--- src/rtl/uart_rx_unit.sv ---
// rtl/uart_rx_unit.sv - UART receiver (8N1) with sticky byte flag, framing/overrun status.
// Define UART_RX_PARITY_EN to add an even-parity bit and the parity_err output.
module uart_rx_unit #(
  parameter int Nbit     = 8,
  parameter int clk_freq = 50,
  parameter int baudrate = 5
) (
  input  logic            clk,
  input  logic            reset,
  input  logic            SerialDataIn,
  input  logic            clr_rx_flag,
  output logic [Nbit-1:0] DataRx,
  output logic            Rx_flag,
  output logic            frame_err,
  output logic            overrun
`ifdef UART_RX_PARITY_EN
  ,
  output logic            parity_err
`endif
);

  localparam int BIT_TICKS = clk_freq / baudrate;
  localparam int HALF      = BIT_TICKS / 2;
  localparam int CW        = $clog2(BIT_TICKS);
  localparam int BW        = $clog2(Nbit + 1);
  localparam logic [CW-1:0] HALF_END = CW'(HALF - 1);
  localparam logic [CW-1:0] BIT_END  = CW'(BIT_TICKS - 1);
  localparam logic [BW-1:0] LAST_BIT = BW'(Nbit - 1);

`ifdef UART_RX_PARITY_EN
  typedef enum logic [2:0] {IDLE, START, DATA, PARITY, STOP} state_t;
`else
  typedef enum logic [2:0] {IDLE, START, DATA, STOP} state_t;
`endif

  state_t          state, next_state;
  logic [CW-1:0]   cnt;
  logic [BW-1:0]   bitcnt;
  logic [Nbit-1:0] shreg;
  logic            rx_meta, rx_s;
  logic            wait_high;
  logic            half_hit, bit_hit;
  logic            data_sample, stop_sample, good_frame;
`ifdef UART_RX_PARITY_EN
  logic            par_bad;
`endif

  assign half_hit    = (cnt == HALF_END);
  assign bit_hit     = (cnt == BIT_END);
  assign data_sample = (state == DATA) && bit_hit;
  assign stop_sample = (state == STOP) && bit_hit;
  assign good_frame  = stop_sample && rx_s;

  always_ff @(posedge clk or posedge reset) begin
    if (reset) begin
      rx_meta <= 1'b1;
      rx_s    <= 1'b1;
    end else begin
      rx_meta <= SerialDataIn;
      rx_s    <= rx_meta;
    end
  end

  always_ff @(posedge clk or posedge reset) begin
    if (reset) state <= IDLE;
    else       state <= next_state;
  end

  always_comb begin
    next_state = state;
    case (state)
      // After a framing error the line must return high before a new start bit counts.
      IDLE:   if (!wait_high && !rx_s) next_state = START;
      START:  if (half_hit) next_state = rx_s ? IDLE : DATA;
      DATA:   if (bit_hit && bitcnt == LAST_BIT) begin
`ifdef UART_RX_PARITY_EN
                next_state = PARITY;
`else
                next_state = STOP;
`endif
              end
`ifdef UART_RX_PARITY_EN
      PARITY: if (bit_hit) next_state = STOP;
`endif
      STOP:   if (bit_hit) next_state = IDLE;
      default: next_state = IDLE;
    endcase
  end

  always_ff @(posedge clk or posedge reset) begin
    if (reset) begin
      cnt       <= '0;
      bitcnt    <= '0;
      shreg     <= '0;
      wait_high <= 1'b0;
    end else begin
      if (next_state != state || bit_hit) cnt <= '0;
      else                                cnt <= cnt + 1'b1;

      if (state != DATA)    bitcnt <= '0;
      else if (data_sample) bitcnt <= bitcnt + 1'b1;

      if (data_sample) shreg <= {rx_s, shreg[Nbit-1:1]};

      if (stop_sample && !rx_s)       wait_high <= 1'b1;
      else if (state == IDLE && rx_s) wait_high <= 1'b0;
    end
  end

  always_ff @(posedge clk or posedge reset) begin
    if (reset) begin
      DataRx    <= '0;
      Rx_flag   <= 1'b0;
      overrun   <= 1'b0;
      frame_err <= 1'b0;
    end else begin
      frame_err <= stop_sample && !rx_s;
      if (good_frame) DataRx <= shreg;
      // A completing frame beats a simultaneous clear.
      if (good_frame)       Rx_flag <= 1'b1;
      else if (clr_rx_flag) Rx_flag <= 1'b0;
      if (clr_rx_flag)                overrun <= 1'b0;
      else if (good_frame && Rx_flag) overrun <= 1'b1;
    end
  end

`ifdef UART_RX_PARITY_EN
  always_ff @(posedge clk or posedge reset) begin
    if (reset) begin
      par_bad    <= 1'b0;
      parity_err <= 1'b0;
    end else begin
      if (state == PARITY && bit_hit) par_bad <= ^{shreg, rx_s};
      parity_err <= good_frame && par_bad;
    end
  end
`endif

endmodule
--- config.mk ---
export PLATFORM = ihp-sg13g2
export DESIGN_NAME = uart_rx_unit
export DESIGN_NICKNAME = d
export VERILOG_FILES = /design/src/rtl/uart_rx_unit.sv
export SDC_FILE = /design/constraint.sdc
export NUM_CORES = 1
export LEC_CHECK = 0
export BUFFER_PORTS_ARGS = -buffer_cell sg13g2_buf_1
export CAP_MARGIN = 20
export CORE_MARGIN = 22
export CORE_UTILIZATION = 62
export CTS_BUF_LIST = sg13g2_buf_8
export DETAILED_ROUTE_END_ITERATION = 6
export PLACE_DENSITY = 0.95
export SETUP_SLACK_MARGIN = 0.2
export SYNTH_ARGS = -nofsm -noshare
export SYNTH_HDL_FRONTEND = slang
export SYNTH_SLANG_ARGS = --single-unit
--- constraint.sdc ---
create_clock -name clk -period 1.9 [get_ports clk]
set_input_delay 0.095 -clock clk [delete_from_list [all_inputs] [get_ports clk]]
set_output_delay 0.095 -clock clk [all_outputs]
set_load 0.05 [all_outputs]
## Word-level counts from Yosys, hierarchy flattened

Index checks and enable logic that the tools add are counted.

- Flip-flop bits (word level): 33
- Input bits: 4
- Output and inout bits: 11
- Logic and storage cells: 52

- Add/sub/neg operators: 2
- Equal/unequal tests: 8
- Mux-type cells: 15
- Reductions and logical operators: 16

Operator list:

| kind | count |
|---|---|
| 2-to-1 mux 3 bit | 4 |
| 2-to-1 mux 4 bit | 3 |
| one-hot mux 3 bit (4 select lines) | 1 |
| adder 4 x 1 -> 4 bit, second input constant | 2 |
| equality test 4 x 3 -> 1 bit, second input constant | 2 |
| logical AND 1 bit | 8 |
| nonzero test 2 bit | 4 |
| equality test 3 x 2 -> 1 bit, second input constant | 2 |
| 2-to-1 mux 1 bit | 6 |
| equality test 4 bit, second input constant | 1 |
| equality test 3 x 1 -> 1 bit, second input constant | 1 |
| logical NOT 3 bit | 1 |
| inequality test 3 x 2 -> 1 bit, second input constant | 1 |
| inequality test 3 bit | 1 |
| logical NOT 1 bit | 2 |
| 2-to-1 mux 2 bit | 1 |
| logical OR 1 bit | 1 |

## Depth between registers and ports, before layout

Gate-level depths: netlist of the first run.

- Depth in word-level cells: 7
- Gate-level depth with buffers: 6
- Depth with buffers taken out: 4

## Worst setup path before layout of the first run

OpenSTA, ideal clock, no wires.

- Path type: flip-flop to flip-flop
- Start: register cnt[0]
- End: register shreg[0]
- Setup time: 122 ps
- Arrival: 862 ps
- Required time: 1778 ps
- Path slack: 916 ps
- Cell stages (with the launch flop): 6
- Buffers on the path: 1
- Clock period less this slack: 984 ps
- Cells stage by stage: dfrbpq_1 > buf_8 > nor2b_2 > nand2_2 > nor2_2 > mux2_1

- Cells in the longest elaborated chain, start to end: 2

Ends and longest elaborated chain:

| what | RTL line | text |
|---|---|---|
| start, declared | 37 | `logic [CW-1:0] cnt;` |
| start signal, assigned | 98 | `else cnt <= cnt + 1'b1;` |
| equality test 4 bit | 49 | `assign bit_hit = (cnt == BIT_END);` |
| logical AND 1 bit | 50 | `assign data_sample = (state == DATA) && bit_hit;` |
| end signal, assigned | 103 | `if (data_sample) shreg <= {rx_s, shreg[Nbit-1:1]};` |
| end, declared | 39 | `logic [Nbit-1:0] shreg;` |

No other way between the ends.
A chain may end at the register's enable or synchronous reset.

## Final worst setup path of the first run

- Start: register cnt[3]
- End: register DataRx[4]

- Cells in the longest elaborated chain, start to end: 3

Ends and longest elaborated chain:

| what | RTL line | text |
|---|---|---|
| equality test 4 bit | 49 |  |
| logical AND 1 bit | 51 | `assign stop_sample = (state == STOP) && bit_hit;` |
| logical AND 1 bit | 52 | `assign good_frame = stop_sample && rx_s;` |
| end signal, assigned | 118 | `if (good_frame) DataRx <= shreg;` |
| end, declared | 12 | `output logic [Nbit-1:0] DataRx,` |

No other way between the ends.

==> results.cfg, run 1 <==
[place]
io_buffers = 14
placed_area_mm2 = 0.00258
place_congestion = 0.482
dp_hpwl_um = 2660

[clock_tree]
cts_buffers = 9
postCtsSetupRepairBufs = 0
cts_tree = built
cts_hold_buf = 0
clock-sinks = 32
ctsResizeCount = 0
cts.htree.levels = 3
root_buffer = buf_8
clock_latency_ns = 0.16
cts_buffer_depth = 2
clk_pin_slew_ns = 0.02

[critical_path]
cp_slowest_cell = and4_1
ff2ff_setup_slack_ns = 0.71
worstPathCellList = nor2b_2 > and4_1 > buf_1 > mux2_1
critical-path-top-delay-family = simple AND/OR/NAND/NOR gates
crit_buf_inv = 1
critPathArrivalTime_ns = 1.23
max_stage_delay_ns = 0.23
cp_data_required_time_ns = 1.94
crit_type = flop to flop
end_kind = flop
cp_max_fo = 8
reg2reg_from = cnt[3]$_DFF_PP0_
reg2regPathDepth = 4
critical_path.startpoint_type = flop
worstReg2RegEnd = DataRx[4]$_DFFE_PP0P_

[timing]
max_freq_mhz = 840
tightestPinTransition_ns = 0.251
rsz0062_at_grt = no
fin_crit_sh = 0.626
fin_crit_ns = 1.19
setup-tns-final_ns = 0
finalSetupViolations = 0
final-hold-violation-count = 0
slew_violations = 0
relSlewSlack = 0.900
fin_skew_ns = 0.00207
drv_fanout = 0

[power_and_ir_drop]
clockPowerShare = 0.277
powerDensity_mw_per_mm2 = 665
p_sw_frac = 0.198
total_switching_power_uw = 368
pwr-share-seq = 0.592
comb_power_share = 0.131
intPower_uw = 1490
worst_ir_drop_vdd_v = 0.00184
leakage_uw = 0.0834

[route]
ant_nets = 0
dr.pass1.iters = 4
wl_um = 3670
wl_per_cell_um = 26.8
drt_iter0_markers = 77
drc = 0
via_per_inst = 6.19
vias = 848

[yosys]
synth_mux_area_frac = 0.118
synth_cells = 109
ys_seq_elements = 32
synth_cell_types = 26
netlist_area_mm2 = 0.00246
synth-simple-area-share = 0.138
synth_compound_gate_area_share = 0.0434
syn_area_per_cell_um2 = 22.6
synth_xor_area_frac = 0.0354
synth-seq-area-share = 0.637
synth_warnings = 1
syn_nets = 113
synth_comb_area_leader = simple AND/OR/NAND/NOR gates

[floorplan]
row_count = 16
dieArea_mm2 = 0.0115
start_util = 0.647
die_w_um = 107
taps = 0
boundaryPins = 15
chipHeight_um = 107
coreArea_mm2 = 0.00380

[final_layout]
nets = 143
diodes = 0
nFillCells = 151
drive_gt1_frac = 0.102
syn_to_final_growth_pct = 13.3
final_area_mm2 = 0.00279

[global_route]
grt.busiest_layer = Metal2
antenna_found_initial = 0
grt_max_degree = 9
grtUsagemetal3 = 0.0646
grt_pass1_wl_um = 5700
grt-ovfl-total = 0
grt_pass1_vias = 830
grt_usage = 0.0502
global_route.usage.metal4 = 0
use_metal2 = 0.148

[worst_hold_path]
min_path_cells = 2
min_from = SerialDataIn
worstHoldEndpoint = rx_meta$_DFF_PP1_
hold_class = input pin to flop

[outcome]
status = complete, no violations

[flow_run]
maxCapViolations = 0
[cell families after synthesis]
group | Yosys count
simple gates | 36
flops | 32
mux | 16
compound gates | 11
buf+inv | 8
xor+xnor | 6
[worst max path at each step]
stage / startpoint / to / slack (ns) / depth (start not counted)
finish: cnt[3]$_DFF_PP0_ / DataRx[4]$_DFFE_PP0P_ / 0.71 / 4
global route: cnt[3]$_DFF_PP0_ / DataRx[3]$_DFFE_PP0P_ / 0.64 / 4
detailed placement: cnt[3]$_DFF_PP0_ / DataRx[4]$_DFFE_PP0P_ / 0.73 / 4
global placement: cnt[3]$_DFF_PP0_ / DataRx[6]$_DFFE_PP0P_ / 0.80 / 4
floorplan: cnt[0]$_DFF_PP0_ / shreg[0]$_DFFE_PP0P_ / 0.92 / 5
CTS: cnt[3]$_DFF_PP0_ / DataRx[4]$_DFFE_PP0P_ / 0.72 / 4
[sequential cells by signal, summed over array words and instances (netlist names)]
name / flops
wait_high: 1
Rx_flag: 1
DataRx: 8
shreg: 8
cnt: 4
overrun: 1
bitcnt: 4
state: 2
rx_s: 1
frame_err: 1
rx_meta: 1
[synthesized netlist by cell type, drive strengths merged]
cell	count	area (µm²)
a21oi	1	9.07
nor2	10	76.2
a22oi	2	21.7
inv	6	32.7
or3	2	25.4
nand2b	5	45.4
a21o	1	12.7
xor2	4	58.1
nor2b	3	34.5
nor3	1	9.07
nand4	2	21.8
o21ai	7	63.5
and4	1	14.5
dfrbpq	32	1570
mux2	16	290
or2	1	9.07
and3	1	12.7
buf	2	38.1
and2	4	36.3
xnor2	2	29.0
nand3	2	18.1
nand2	4	36.3
[routing by layer]
| metal | wire, µm | vias to the layer above | part of all wire |
|---|---|---|---|
| Metal5 | 0 | - | 0 |
| Metal2 | 2180 | 380 | 0.59 |
| Metal1 | - | 451 | - |
| Metal4 | 104 | 0 | 0.028 |
| Metal3 | 1380 | 17 | 0.38 |
[area by class of cell]
type	instances	area (µm²)	share of cell area
clock buffers	9	212	0.0761
repair buffers	21	152	0.0547
flip-flops and latches	32	1570	0.562
multi-input cells	69	824	0.295
inverters	6	32.7	0.0117
[power groups by stage]
| stage | Sequential, µW | Combinational [µW] | Clock (µW) |
|---|---|---|---|
| 5_1_grt | 1110 | 269 | 545 |
| 3_3_place_gp | 1090 | 223 | 0 |
| 3_5_place_dp | 1100 | 239 | 0 |
| 2_1_floorplan | 1090 | 212 | 0 |
| 6_report | 1100 | 243 | 515 |
| 4_1_cts | 1100 | 243 | 521 |
[per-stage QoR]
stage	cells	worst slack [ns]	utilization	hold slack [ns]	power [µW]
4_1_cts	137	0.716	0.733	0.0335	1860
6_report	137	0.710	0.733	0.0373	1860
2_1_floorplan	109	0.916	-	0.146	1300
3_3_place_gp	128	0.797	0.677	0.185	1320
3_5_place_dp	128	0.732	0.677	0.198	1340
5_1_grt	137	0.644	0.733	0.0364	1920
[cells in the final DEF (no fill, tap or decap)]
cell      instances
nor2b_2           2
xnor2_1           2
a22oi_1           2
and2_1            4
nor2_2            1
a21oi_1           1
xor2_1            4
inv_1             6
nor2_1            9
or3_1             2
and3_1            1
buf_8             9
nor2b_1           1
dfrbpq_1         32
nand4_1           2
a21o_1            1
o21ai_1           7
or2_1             1
nand3_1           2
and4_1            1
nand2b_1          5
nand2_2           2
mux2_1           16
nor3_1            1
buf_1            21
nand2_1           2
Note: power is estimated with default switching activity, not from simulation.
==> inputs of run 2 (changes only) <==
Settings changed: CORE_UTILIZATION 62 to 52, PLACE_DENSITY 0.95 to 0.87.
Clock period 1.9 ns to 0.97 ns, I/O delays scaled along.
==> run 2 against run 1 <==
Net effect: clock power rose by 98%; routed wire length fell by 1.3%; sequential share of layout area fell by 3.8 points.
==> results.cfg, run 2 (same netlist as run 1, synthesis figures left out) <==
[clock_tree]
cts.htree.levels = 3
clk_pin_slew_ns = 0.02
cts_tree = built
cts_buffers = 9
clock_latency_ns = 0.17
root_buffer = buf_8
clock-sinks = 32
cts_buffer_depth = 2

[critical_path]
end_kind = flop
cp_data_required_time_ns = 1.02
crit_type = flop to flop
worstSetupStartpoint = cnt[0]$_DFF_PP0_
reg2reg_from = cnt[0]$_DFF_PP0_
critPathArrivalTime_ns = 0.96
critical_path.startpoint_type = flop
cp_max_fo = 8

[timing]
slew_violations = 0
tightestPinTransition_ns = 0.222
final-hold-violation-count = 0
final.setup.worst_slack_ns = 0.0540
rsz0062_at_grt = yes
drv_fanout = 0
fin_skew_ns = 0.00212
relSlewSlack = 0.912
fin_crit_sh = 0.944
finalSetupViolations = 0
setup-tns-final_ns = 0
fin_crit_ns = 0.916
max_freq_mhz = 1090

[route]
via_per_inst = 5.88
vias = 912
drt_iter0_markers = 47
wl_um = 3620
wl_per_cell_um = 23.4
dr.pass1.iters = 4
ant_nets = 0
drc = 0

[floorplan]
die_w_um = 113
taps = 0
row_count = 18
boundaryPins = 15
dieArea_mm2 = 0.0127
chipHeight_um = 113
start_util = 0.527
coreArea_mm2 = 0.00467

[place]
place_congestion = 0.484
pre_cts_slack_ns = -0.0176
io_buffers = 14
dp_hpwl_um = 2630
placed_area_mm2 = 0.00266

[final_layout]
final_common_cell = dfrbpq_1
largest_registers = DataRx x8, shreg x8
drive_gt1_frac = 0.219
final_area_mm2 = 0.00300
diodes = 0
syn_to_final_growth_pct = 22.0
utilization = 0.643
nets = 161
final_cell_mix = dfrbpq_1 (29), buf_1 (27), mux2_1 (16)
nFillCells = 206

[global_route]
grt_pass1_vias = 1002
grt_pass1_wl_um = 6120
grt_max_degree = 9
antenna_found_initial = 0
grt_usage = 0.0462
grt-ovfl-total = 0

[outcome]
status = complete, no violations

[power_and_ir_drop]
leakage_uw = 0.128
powerDensity_mw_per_mm2 = 1270
worst_ir_drop_vdd_v = 0.0110

[worst_hold_path]
hold_class = input pin to flop
min_from = clr_rx_flag

[flow_run]
maxCapViolations = 0
-- run 2: cell count changes in the layout (fill, tap and decap cells not counted), moves of 3 or more --
cell,change
dfrbpq_1,-3
buf_2,+9
dfrbpq_2,+3
buf_1,+6
nor2_2,+3
nor2_1,-3
-- run 2: power breakdown --
group | switching (µW) | internal [µW]
Combinational | 361 | 324
Clock | 343 | 678
Sequential | 69.3 | 2030
-- run 2: worst paths after layout --
check | to | slack [ns] | depth (start not counted)
setup / recovery | shreg[4]$_DFFE_PP0P_ | 0.05 | 6
hold / removal | overrun$_DFFE_PP0P_ | 0.01 | 2
setup reg to reg | shreg[4]$_DFFE_PP0P_ | 0.05 | 6
hold reg to reg | rx_s$_DFF_PP1_ | 0.19 | 0
max in group asynchronous | cnt[1]$_DFF_PP0_ | 0.57 | 3
min in group asynchronous | rx_meta$_DFF_PP1_ | 0.12 | 2
-- run 2: what timing repair did --
| action | in CTS | in global routing |
|---|---|---|
| gates resized for setup | 11 | 4 |
| pin swaps | 12 | 4 |
| cloned | 0 | 0 |
| setup buffers | 8 | 1 |
| endpoints found under the setup margin | 29 | 30 |
| endpoints found under the hold margin | 1 | 0 |
| hold buffers | 1 | 0 |
-- run 2: final cells by class --
type / count / area, µm² / share of cell area
Inverter: 6 / 36.3 / 0.0121
Clock buffer: 9 / 212 / 0.0707
Sequential cell: 32 / 1570 / 0.524
Multi-Input combinational cell: 69 / 840 / 0.280
Timing Repair Buffer: 39 / 341 / 0.114
-- run 2: routing by layer --
| layer | vias up | share of wire | wire length, µm | GRT usage |
|---|---|---|---|---|
| Metal5 | - | 0 | 0 | 0 |
| Metal4 | 0 | 0.015 | 55 | 0 |
| Metal3 | 10 | 0.41 | 1480 | 0.0652 |
| Metal2 | 409 | 0.58 | 2080 | 0.128 |
| Metal1 | 493 | - | - | - |
-- run 2: stage by stage --
stage | total power, µW | hold WS, ns | cells
finish | 3810 | 0.0112 | 155
global route | 3960 | 0.000663 | 155
CTS | 3800 | 0.00461 | 154
detailed placement | 2670 | 0.157 | 136
global placement | 2630 | 0.159 | 136
floorplan | 2550 | 0.0993 | 109
-- run 2: critical path: stages (launching register included) --
cell	delay, ns
dfrbpq_2	0.19
nor2b_2	0.13
buf_2	0.11
nand2_2	0.05
nor2_2	0.06
buf_8	0.09
mux2_1	0.16
==> inputs of run 3 (changes only) <==
Settings changed: CTS_BUF_LIST sg13g2_buf_8 to sg13g2_buf_4 sg13g2_buf_8.
==> run 3 against run 2 <==
Net effect: via count down 1.1%; maximum frequency down 1.6%; clock-buffer cell count unchanged.
==> results.cfg, run 3 (same netlist as run 1, synthesis figures left out) <==
[final_layout]
syn_to_final_growth_pct = 18.9
ff_latch_area_mm2 = 0.00157
diodes = 0
largest_registers = DataRx x8, shreg x8
nFillCells = 218
drive_gt1_frac = 0.185
multi_input_area_um2 = 840
nets = 163
final_common_cell = buf_1
final_area_mm2 = 0.00293
final_cell_mix = buf_1 (31), dfrbpq_1 (30), mux2_1 (16)

[floorplan]
coreArea_mm2 = 0.00467
chipHeight_um = 113
start_util = 0.527
row_count = 18
taps = 0
die_w_um = 113
dieArea_mm2 = 0.0127
boundaryPins = 15

[global_route]
grt_usage = 0.0458
antenna_found_initial = 0
use_metal2 = 0.129
grt-ovfl-total = 0
grt_pass1_wl_um = 6060
grt_max_degree = 9
grt.busiest_layer = Metal2
grt_pass1_vias = 999
grtUsagemetal3 = 0.0632
global_route.usage.metal4 = 0

[clock_tree]
cts.htree.levels = 3
clk_pin_slew_ns = 0.04
clock_latency_ns = 0.22
cts_buffers = 9
clock-sinks = 32
root_buffer = buf_4
cts_buffer_depth = 2
cts_tree = built

[place]
place_congestion = 0.484
dp_hpwl_um = 2630
io_buffers = 14
placed_area_mm2 = 0.00266

[timing]
fin_crit_sh = 0.960
fin_crit_ns = 0.931
whs_ns = 0.0612
rsz0062_at_grt = yes
slew_violations = 0
final-hold-violation-count = 0
relSlewSlack = 0.912
fin_skew_ns = 0.00444
drv_fanout = 0
finalSetupViolations = 0
tightestPinTransition_ns = 0.222
max_freq_mhz = 1070

[power_and_ir_drop]
powerDensity_mw_per_mm2 = 1170
worst_ir_drop_vdd_v = 0.00987
leakage_uw = 0.129

[critical_path]
cp_data_required_time_ns = 1.07
critical_path.startpoint_type = flop
critPathArrivalTime_ns = 1.04
worstPathCellList = nor2b_2 > buf_2 > nand2_2 > nor2_2 > buf_8 > mux2_1
end_kind = flop
ff2ff_setup_slack_ns = 0.04
cp_max_fo = 8
max_stage_delay_ns = 0.19
crit_type = flop to flop
cp_slowest_cell = dfrbpq_2

[route]
drt_iter0_markers = 46
drc = 0
dr_wl_metal3_um = 1550
wl_um = 3690
via_per_inst = 5.75
metal2Wirelength_um = 2090
dr.pass1.iters = 4
ant_nets = 0
vias = 902
dr_wl_metal4_um = 49
wl_per_cell_um = 23.5

[outcome]
status = complete, no violations

[worst_hold_path]
hold_class = input pin to async pin

[flow_run]
maxCapViolations = 0
run 3: changes by cell type in the layout (fill, tap and decap cells not counted):
cell | before | now
buf_1 | 27 | 31
buf_2 | 9 | 6
buf_4 | 0 | 10
buf_8 | 11 | 1
dfrbpq_1 | 29 | 30
dfrbpq_2 | 3 | 2
dlygate4sd3_1 | 1 | 2
inv_1 | 4 | 5
inv_2 | 2 | 1
run 3: final cells by class:
| class | count | share of cell area |
|---|---|---|
| sequential | 32 | 0.537 |
| multi-input combinational | 69 | 0.287 |
| timing repair buffer | 41 | 0.120 |
| clock buffer | 9 | 0.0446 |
| inverter | 6 | 0.0118 |
run 3: what timing repair did:
item,4_1_cts,5_1_grt
gates resized for setup,10,0
hold buffers,2,0
endpoints found under the hold margin,2,0
setup buffers,8,2
endpoints found under the setup margin,29,30
pin swaps,6,4
run 3: report_power, final:
part	total, µW	switching, µW	internal, µW
Clock	636	298	338
Combinational	693	367	326
Sequential	2090	67.6	2020
run 3: layer usage:
layer / vias up / part of all wire
Metal1: 494 / -
Metal2: 404 / 0.57
Metal3: 4 / 0.42
Metal4: 0 / 0.013
Metal5: - / 0
run 3: worst paths after layout:
kind | to | cells after the start | startpoint
setup / recovery | shreg[4]$_DFFE_PP0P_ | 6 | cnt[0]$_DFF_PP0_
hold / removal | rx_meta$_DFF_PP1_ | 2 | reset
setup reg to reg | shreg[4]$_DFFE_PP0P_ | 6 | cnt[0]$_DFF_PP0_
hold reg to reg | rx_s$_DFF_PP1_ | 0 | rx_meta$_DFF_PP1_
max in group asynchronous | cnt[1]$_DFF_PP0_ | 3 | reset
min in group clk | rx_s$_DFF_PP1_ | 0 | rx_meta$_DFF_PP1_
run 3: per-stage QoR:
| stage | TNS, ns | setup WS (ns) | power, µW | util | cells |
|---|---|---|---|---|---|
| 2_1_floorplan | -0.0661 | -0.00826 | 2550 | - | 109 |
| 3_3_place_gp | 0 | 0.0272 | 2630 | 0.570 | 136 |
| 6_report | 0 | 0.0388 | 3420 | 0.627 | 157 |
| 5_1_grt | -0.000982 | -0.000982 | 3560 | 0.627 | 157 |
| 4_1_cts | 0 | 0.0546 | 3400 | 0.624 | 155 |
| 3_5_place_dp | -0.0743 | -0.0176 | 2670 | 0.570 | 136 |
run 3: worst max-delay path, delay by kind of cell (launching register included):
family | cells | cell delay, ns
buf+inv | 2 | 0.20
simple gates | 3 | 0.26
flops | 1 | 0.19
mux | 1 | 0.16
